### config.mk
export PLATFORM = asap7
export DESIGN_NAME = sequence_generator_flat
export DESIGN_NICKNAME = d
export VERILOG_FILES = /design/src/rtl/sequence_generator_if.sv /design/src/rtl/sequence_generator.sv /design/src/flat_wrapper.sv
export SDC_FILE = /design/constraint.sdc
export NUM_CORES = 1
export LEC_CHECK = 0
export BUFFER_PORTS_ARGS = -buffer_cell BUFx2_ASAP7_75t_R
export CAP_MARGIN = 20
export CORE_MARGIN = 1
export CORE_UTILIZATION = 45
export CORNER = BC
export DETAILED_ROUTE_END_ITERATION = 8
export PLACE_DENSITY_LB_ADDON = 0.3
export REMOVE_ABC_BUFFERS = 1
export SLEW_MARGIN = 20
export SYNTH_ARGS = -nofsm -noshare
export SYNTH_HDL_FRONTEND = slang
export SYNTH_SLANG_ARGS = --single-unit
### constraint.sdc
# times in ps, capacitances in fF
create_clock -name clk -period 180 [get_ports clk]
set_input_delay 45 -clock clk [delete_from_list [all_inputs] [get_ports clk]]
set_output_delay 45 -clock clk [all_outputs]
set_load 3 [all_outputs]
### src/rtl/sequence_generator_if.sv
// Control and serial-output bundle between a pattern source and its driver.
// The generator sits on the slave side; the block that controls it uses the master side.
interface sequence_generator_if #(
    parameter int LEN    = 4,
    parameter int REPS_W = 4
);
    localparam int IDX_W = (LEN > 1) ? $clog2(LEN) : 1;

    logic              start;
    logic              load_pat;
    logic [LEN-1:0]    pattern_in;
    logic [REPS_W-1:0] reps;
    logic              abort;
    logic              out;
    logic              out_valid;
    logic              busy;
    logic              done;
    logic [IDX_W-1:0]  bit_idx;

    modport master (
        output start, load_pat, pattern_in, reps, abort,
        input  out, out_valid, busy, done, bit_idx
    );

    modport slave (
        input  start, load_pat, pattern_in, reps, abort,
        output out, out_valid, busy, done, bit_idx
    );
endinterface

### src/rtl/sequence_generator.sv
// Serial pattern transmitter: shifts a LEN-bit pattern out MSB first, repeated a
// programmable number of times with a fixed idle gap between repetitions.
module sequence_generator #(
    parameter int             LEN     = 4,
    parameter logic [LEN-1:0] PATTERN = 4'b1011,
    parameter int             REPS_W  = 4,
    parameter int             GAP     = 2
) (
    input  logic                clk,
    input  logic                rst,
    sequence_generator_if.slave bus_io
);
    localparam int IDX_W = (LEN > 1) ? $clog2(LEN) : 1;
    localparam int GW    = (GAP > 1) ? $clog2(GAP) : 1;

    localparam logic [IDX_W-1:0] IDX_LAST = IDX_W'(LEN - 1);
    localparam logic [GW-1:0]    GAP_LAST = GW'((GAP > 0) ? GAP - 1 : 0);

    typedef enum logic [1:0] {
        ST_IDLE = 2'd0,
        ST_SEND = 2'd1,
        ST_GAP  = 2'd2
    } state_t;

    state_t            state_q, state_d;
    logic [LEN-1:0]    pattern_q, pattern_d;
    logic [REPS_W-1:0] repsLeft_q, repsLeft_d;
    logic [GW-1:0]     gapCnt_q, gapCnt_d;
    logic [IDX_W-1:0]  bitIdx_q, bitIdx_d;
    logic              out_q, out_d;
    logic              outValid_q, outValid_d;
    logic              busy_q, busy_d;
    logic              done_q, done_d;
    logic [LEN-1:0]    startPat;

    always_ff @(posedge clk) begin
        if (rst) begin
            state_q    <= ST_IDLE;
            pattern_q  <= PATTERN;
            repsLeft_q <= '0;
            gapCnt_q   <= '0;
            bitIdx_q   <= '0;
            out_q      <= 1'b0;
            outValid_q <= 1'b0;
            busy_q     <= 1'b0;
            done_q     <= 1'b0;
        end else begin
            state_q    <= state_d;
            pattern_q  <= pattern_d;
            repsLeft_q <= repsLeft_d;
            gapCnt_q   <= gapCnt_d;
            bitIdx_q   <= bitIdx_d;
            out_q      <= out_d;
            outValid_q <= outValid_d;
            busy_q     <= busy_d;
            done_q     <= done_d;
        end
    end

    // Outputs are computed one cycle ahead so every output comes straight from a flop.
    always_comb begin
        state_d    = state_q;
        pattern_d  = pattern_q;
        repsLeft_d = repsLeft_q;
        gapCnt_d   = gapCnt_q;
        bitIdx_d   = '0;
        out_d      = 1'b0;
        outValid_d = 1'b0;
        busy_d     = 1'b0;
        done_d     = 1'b0;
        startPat   = bus_io.load_pat ? bus_io.pattern_in : pattern_q;

        case (state_q)
            ST_IDLE: begin
                if (!bus_io.abort) begin
                    if (bus_io.load_pat) begin
                        pattern_d = bus_io.pattern_in;
                    end
                    if (bus_io.start) begin
                        repsLeft_d = (bus_io.reps == '0) ? REPS_W'(1) : bus_io.reps;
                        state_d    = ST_SEND;
                        bitIdx_d   = IDX_LAST;
                        out_d      = startPat[LEN-1];
                        outValid_d = 1'b1;
                        busy_d     = 1'b1;
                    end
                end
            end

            ST_SEND: begin
                if (bus_io.abort) begin
                    state_d = ST_IDLE;
                end else if (bitIdx_q != '0) begin
                    bitIdx_d   = bitIdx_q - IDX_W'(1);
                    out_d      = pattern_q[bitIdx_q - IDX_W'(1)];
                    outValid_d = 1'b1;
                    busy_d     = 1'b1;
                end else if (repsLeft_q > REPS_W'(1)) begin
                    repsLeft_d = repsLeft_q - REPS_W'(1);
                    busy_d     = 1'b1;
                    if (GAP > 0) begin
                        state_d  = ST_GAP;
                        gapCnt_d = GAP_LAST;
                    end else begin
                        bitIdx_d   = IDX_LAST;
                        out_d      = pattern_q[LEN-1];
                        outValid_d = 1'b1;
                    end
                end else begin
                    state_d = ST_IDLE;
                    done_d  = 1'b1;
                end
            end

            ST_GAP: begin
                busy_d = 1'b1;
                if (bus_io.abort) begin
                    state_d = ST_IDLE;
                    busy_d  = 1'b0;
                end else if (gapCnt_q == '0) begin
                    state_d    = ST_SEND;
                    bitIdx_d   = IDX_LAST;
                    out_d      = pattern_q[LEN-1];
                    outValid_d = 1'b1;
                end else begin
                    gapCnt_d = gapCnt_q - GW'(1);
                end
            end

            default: begin
                state_d = ST_IDLE;
            end
        endcase
    end

    assign bus_io.out       = out_q;
    assign bus_io.out_valid = outValid_q;
    assign bus_io.busy      = busy_q;
    assign bus_io.done      = done_q;
    assign bus_io.bit_idx   = bitIdx_q;
endmodule
### src/flat_wrapper.sv
// flat-port wrapper written by rule: the top's interface ports become plain ports
module sequence_generator_flat 
#(
    parameter int             LEN     = 4,
    parameter logic [LEN-1:0] PATTERN = 4'b1011,
    parameter int             REPS_W  = 4,
    parameter int             GAP     = 2
)
  (clk, rst, bus_io_start, bus_io_load_pat, bus_io_pattern_in, bus_io_reps, bus_io_abort, bus_io_out, bus_io_out_valid, bus_io_busy, bus_io_done, bus_io_bit_idx);
  sequence_generator_if #(.LEN(LEN), .REPS_W(REPS_W)) bus_io_i ();
  input  logic clk;
  input  logic rst;
  input wire logic [$bits(bus_io_i.start)-1:0] bus_io_start;
  input wire logic [$bits(bus_io_i.load_pat)-1:0] bus_io_load_pat;
  input wire logic [$bits(bus_io_i.pattern_in)-1:0] bus_io_pattern_in;
  input wire logic [$bits(bus_io_i.reps)-1:0] bus_io_reps;
  input wire logic [$bits(bus_io_i.abort)-1:0] bus_io_abort;
  output wire logic [$bits(bus_io_i.out)-1:0] bus_io_out;
  output wire logic [$bits(bus_io_i.out_valid)-1:0] bus_io_out_valid;
  output wire logic [$bits(bus_io_i.busy)-1:0] bus_io_busy;
  output wire logic [$bits(bus_io_i.done)-1:0] bus_io_done;
  output wire logic [$bits(bus_io_i.bit_idx)-1:0] bus_io_bit_idx;
  assign bus_io_i.start = bus_io_start;
  assign bus_io_i.load_pat = bus_io_load_pat;
  assign bus_io_i.pattern_in = bus_io_pattern_in;
  assign bus_io_i.reps = bus_io_reps;
  assign bus_io_i.abort = bus_io_abort;
  assign bus_io_out = bus_io_i.out;
  assign bus_io_out_valid = bus_io_i.out_valid;
  assign bus_io_busy = bus_io_i.busy;
  assign bus_io_done = bus_io_i.done;
  assign bus_io_bit_idx = bus_io_i.bit_idx;
  sequence_generator #(.LEN(LEN), .PATTERN(PATTERN), .REPS_W(REPS_W), .GAP(GAP)) u_core (.clk(clk), .rst(rst), .bus_io(bus_io_i));
endmodule
Word level (Yosys, flattened, before mapping)
Index checks and enable logic that the tools add are counted.

storage, ports and cells
  bits in registers = 17
  input port bits = 13
  output and inout port bits = 6
  logic and storage cells = 89

operators by class
  $add $sub $neg = 3
  $lt $le $gt $ge = 2
  equal/unequal tests = 10
  multiplexer cells = 51
  bitwise operators = 2
  reduce and logical (&&, ||, !) cells = 11

operator list
  operator                                             count
  2-to-1 mux 4 bit                                     7
  2-to-1 mux 2 bit                                     13
  2-to-1 mux 1 bit                                     23
  one-hot mux 2 bit (3 select lines)                   2
  != test 2 bit (second input constant)                5
  one-hot mux 1 bit (3 select lines)                   3
  one-hot mux 4 bit (2 select lines)                   1
  != test 3 bit (second input constant)                2
  AND reduction 6 bit                                  1
  nonzero test 2 bit                                   3
  AND reduction 5 bit                                  1
  > comparator 4 x 1 -> 1 bit (second input constant)  1
  logical NOT 4 bit                                    1
  AND reduction 4 bit                                  1
  OR reduction 4 bit                                   1
  subtractor 4 x 1 -> 4 bit (second input constant)    1
  < comparator 2 x 3 -> 1 bit (second input constant)  1
  AND reduction 3 bit                                  1
  binary-select mux 1 bit (select 2 bit)               1
  == test 2 x 1 -> 1 bit (second input constant)       1
  == test 2 bit (second input constant)                1
  logical NOT 2 bit                                    1
  != test 2 x 1 -> 1 bit (second input constant)       1
  inverter 1 bit                                       2
  other kinds (4)                                      4

Longest topological paths before layout
  depth in word-level cells = 6
  gate-level depth with buffers = 5
  gate-level depth less buffers = 4

Worst setup path before layout
OpenSTA, ideal clock, no wires.

  path type = register to register
  from = register u_core.state_q[0]
  to = register u_core.pattern_q[2]
  data arrival time = 137.7 ps
  required time = 164.8 ps
  setup slack = 27.1 ps
  cell stages (with the launch flop) = 6
  clock period less this slack = 152.9 ps
  cells stage by stage = DFFHQNx1 > INVx3 > BUFx6f > OR4x2 > NAND2x1 > OA211x2

between the ends
  cells in the longest elaborated chain, start to end = 2

ends and longest elaborated chain
  element                               line                      RTL
  start, declared                       sequence_generator.sv:25  state_t state_q, state_d;
  start signal, assigned                sequence_generator.sv:48  state_q <= state_d;
  logical NOT 2 bit                     sequence_generator.sv:73  case (state_q)
  AND reduction 3 bit (no source line)  n/a
  end signal, assigned                  sequence_generator.sv:49  pattern_q <= pattern_d;
  end, declared                         sequence_generator.sv:26  logic [LEN-1:0] pattern_q, pattern_d;

Every way passes these cells.
A chain may end at the register's enable or synchronous reset.

Worst setup path after layout
  from = register u_core.bitIdx_q[0] (netlist: u_core.bus_io.bit_idx[0])
  to = output bus_io_bit_idx[0]

RTL lines
  element                 line                      RTL
  start, declared         sequence_generator.sv:29  logic [IDX_W-1:0] bitIdx_q, bitIdx_d;
  start signal, assigned  sequence_generator.sv:52  bitIdx_q <= bitIdx_d;
  end, declared           flat_wrapper.sv:22        output wire logic [$bits(bus_io_i.bit_idx)-1:0] bus_io_bit_idx;

No word-level cell between the ends.

==> flow_metrics.env <==
export IMPL_status="complete, no violations"
export IMPL_die_x_um=7.524
export IMPL_fmax_ghz=5.939
export IMPL_cts_buffer_depth=2
export IMPL_synth_common_cells="DFFHQNx1, INVx1, AO21x1"
export IMPL_worst_setup_path_end_kind="output pin"
export IMPL_combinationalPowerShare_pct=21.5
export IMPL_synth_avg_cell_area_um2=0.1205
export IMPL_wl_um=256
export IMPL_ys_seq_elements=17
export IMPL_cts_tree="built"
export IMPL_clk_pin_slew_worst_paths_ps=22
export IMPL_arrival_ps=123
export IMPL_grt_use_total_pct=5.719
export IMPL_pin_count=19
export IMPL_holdBufCountCts=0
export IMPL_drc=0
export IMPL_routed_via_density=6.503
export IMPL_fill_cells=170
export IMPL_grt_ovfl_total=0
export IMPL_place_congestion=0.4677
export IMPL_fin_cells=175
export IMPL_reg2reg_slack_ps=22
export IMPL_hp_class="input pin to register"
export IMPL_skew_ps=2.108
export IMPL_wl_m3_um=119
export IMPL_htreeDepth=1
export IMPL_dpl_cell_count=171
export IMPL_net_switching_power_w=0.00008466
export IMPL_p_clk_share_pct=25.1
export IMPL_synth_top_area_share_pct=36.09
export IMPL_nNetsFinal=149
export IMPL_ir_drop_mv=7.808
export IMPL_start_util_pct=46.63
export IMPL_drt_initial_drc_count=44
export IMPL_fin_setup_tns_ps=0
export IMPL_drive_above_1_share_pct=35.56
export IMPL_clock_sinks=17
export IMPL_first_global_vias=1022
export IMPL_required_ps=135
export IMPL_grt_pass1_wl_um=431
export IMPL_setup_viol=0
export IMPL_start_kind="register"
export IMPL_core_um2=29.45
export IMPL_wl_m2_um=98
export IMPL_fin_util_pct=55.64
export IMPL_ctsResizeCount=0
export IMPL_ys_types=28
export IMPL_synth_area_um2=13.73
export IMPL_pwr_density_cell_mw_per_mm2=18190
export IMPL_dieArea_um2=56.61
export IMPL_drtAntennaViolNets=0
export IMPL_slew_viol_final=0
export IMPL_dpl_hpwl_um=197.4
export IMPL_postCtsSetupBuffers=0
export IMPL_cts_buffers=3
export IMPL_worst_setup_path_type="register to output pin"
export IMPL_synth_top_area_cell="DFFHQNx1"
export IMPL_root_buffer="BUFx2"
export IMPL_finalHoldViolCount=0
export IMPL_m4_wirelength_um=27
export IMPL_rsz0062_at_grt="no"
export IMPL_relSlewSlack_pct=86.68
export IMPL_cellLeakagePower_nw=9.898
export IMPL_synthToLayoutAreaGrowth_pct=19.32
export IMPL_intPower_w=0.0002134
export IMPL_numPortBuffers=18
export IMPL_synthFlopType="DFFHQNx1"
export IMPL_p_seq_share_pct=53.4
export IMPL_cap_violations=0
export IMPL_path_max_fanout=5
export IMPL_fp_dieH_um=7.524
export IMPL_tightestPinTransition_ps=42.61
export IMPL_antenna_cells=0
export IMPL_wl_per_cell_um=1.463
export IMPL_first_pass_iters=2
export IMPL_grt_max_degree=13
export IMPL_yosysSeqAreaShare_pct=36.09
export IMPL_netlist_instances=114
export IMPL_synth_warnings=1
export IMPL_vias=1138
export IMPL_synth_area_leaders="DFFHQNx1, AO21x1, INVx1, AND2x2, AND3x1"
export IMPL_yosysMostFrequentCell="DFFHQNx1"
export IMPL_netSwitchingFraction_pct=28.40
export IMPL_fin_crit_sh_pct=93.54
export IMPL_async_flop_share_pct=0
export IMPL_rows=20
export IMPL_clk_latency_ps=33
export IMPL_period_minus_slack_ps=168.4
[through the flow]
| stage | instance area (um^2) | worst slack [ps] | power [W] | hold WS (ps) |
|---|---|---|---|---|
| floorplan | 13.36 | 8.348 | 0.0002109 | 39.73 |
| global placement | 16.10 | 20.41 | 0.0002279 | 48.50 |
| detailed placement | 16.10 | 17.83 | 0.0002284 | 48.22 |
| CTS | 16.39 | 12.09 | 0.0002983 | 26.55 |
| global route | 16.39 | 8.981 | 0.0003057 | 26.62 |
| finish | 16.39 | 11.63 | 0.0002981 | 26.44 |
[power groups by stage]
stage | combinational, W | clock, W | sequential, W
6_report | 0.0000641 | 0.0000749 | 0.000159
2_1_floorplan | 0.0000470 | 0 | 0.000164
3_3_place_gp | 0.0000632 | 0 | 0.000165
5_1_grt | 0.0000670 | 0.0000791 | 0.000160
3_5_place_dp | 0.0000637 | 0 | 0.000165
4_1_cts | 0.0000639 | 0.0000752 | 0.000159
[final cells by class]
| type | count | area (um^2) | share of cell area, % |
|---|---|---|---|
| Clock buffer | 4 | 0.2916 | 1.779 |
| Inverter | 17 | 0.8019 | 4.893 |
| Multi-Input combinational cell | 76 | 7.596 | 46.35 |
| Sequential cell | 17 | 4.957 | 30.25 |
| Tap cell | 40 | 1.166 | 7.117 |
| Timing Repair Buffer | 21 | 1.575 | 9.609 |
[flip-flops by register name, indices dropped and copies added (netlist names)]
signal	flops
u_core.bus_io.bit_idx	2
u_core.bus_io.done	1
u_core.state_q	2
u_core.bus_io.busy	1
u_core.gapCnt_q	1
u_core.bus_io.out	1
u_core.pattern_q	4
u_core.bus_io.out_valid	1
u_core.repsLeft_q	4
[placed cells by master (no fill, tap or decap), types with 2 or more instances in the layout]
cell type  netlist  layout
AND2x2           7       7
AND3x1           7       7
AND4x1           5       5
AO21x1           8       8
AO21x2           2       2
AO32x1           4       4
AOI21x1          2       2
BUFx2            2      22
BUFx3            1       3
DFFHQNx1        17      17
INVx1           15      15
INVx3            2       2
NAND2x1          7       7
NOR2x1           5       5
OA211x2          4       4
OA21x2           4       4
OR2x2            3       3
OR3x1            7       7
OR4x1            3       3
[routing by layer]
layer	part of all wire (%)	global-route usage [%]	up-vias
M3	46	10.44	79
M4	11	1.582	13
M1	-	-	448
M5	4.3	2.496	0
M6	0	0	0
M7	0	0	-
M2	38	13.65	598
[logic make-up (layout without fill, tap and decap cells)]
logic type,count (synthesis),in the layout,share of synthesized area (%)
buf+inv,21,42,8.599
flops,17,17,36.09
simple gates,47,47,31.42
compound gates,29,29,23.89
[critical path, cell delays in order, from the launching register on]
cell      delay [ps]
DFFHQNx1          51
INVx1             19
BUFx2             20
[worst paths after layout]
path	start	end	depth (start not counted)
setup / recovery	u_core.bus_io.bit_idx[0]	bus_io_bit_idx[0]	2
hold / removal	bus_io_abort	u_core.bus_io.busy	2
setup reg to reg	u_core.state_q[0]	u_core.repsLeft_q[1]	4
hold reg to reg	u_core.gapCnt_q	u_core.gapCnt_q	1
Power figures use the tool's default switching activity.
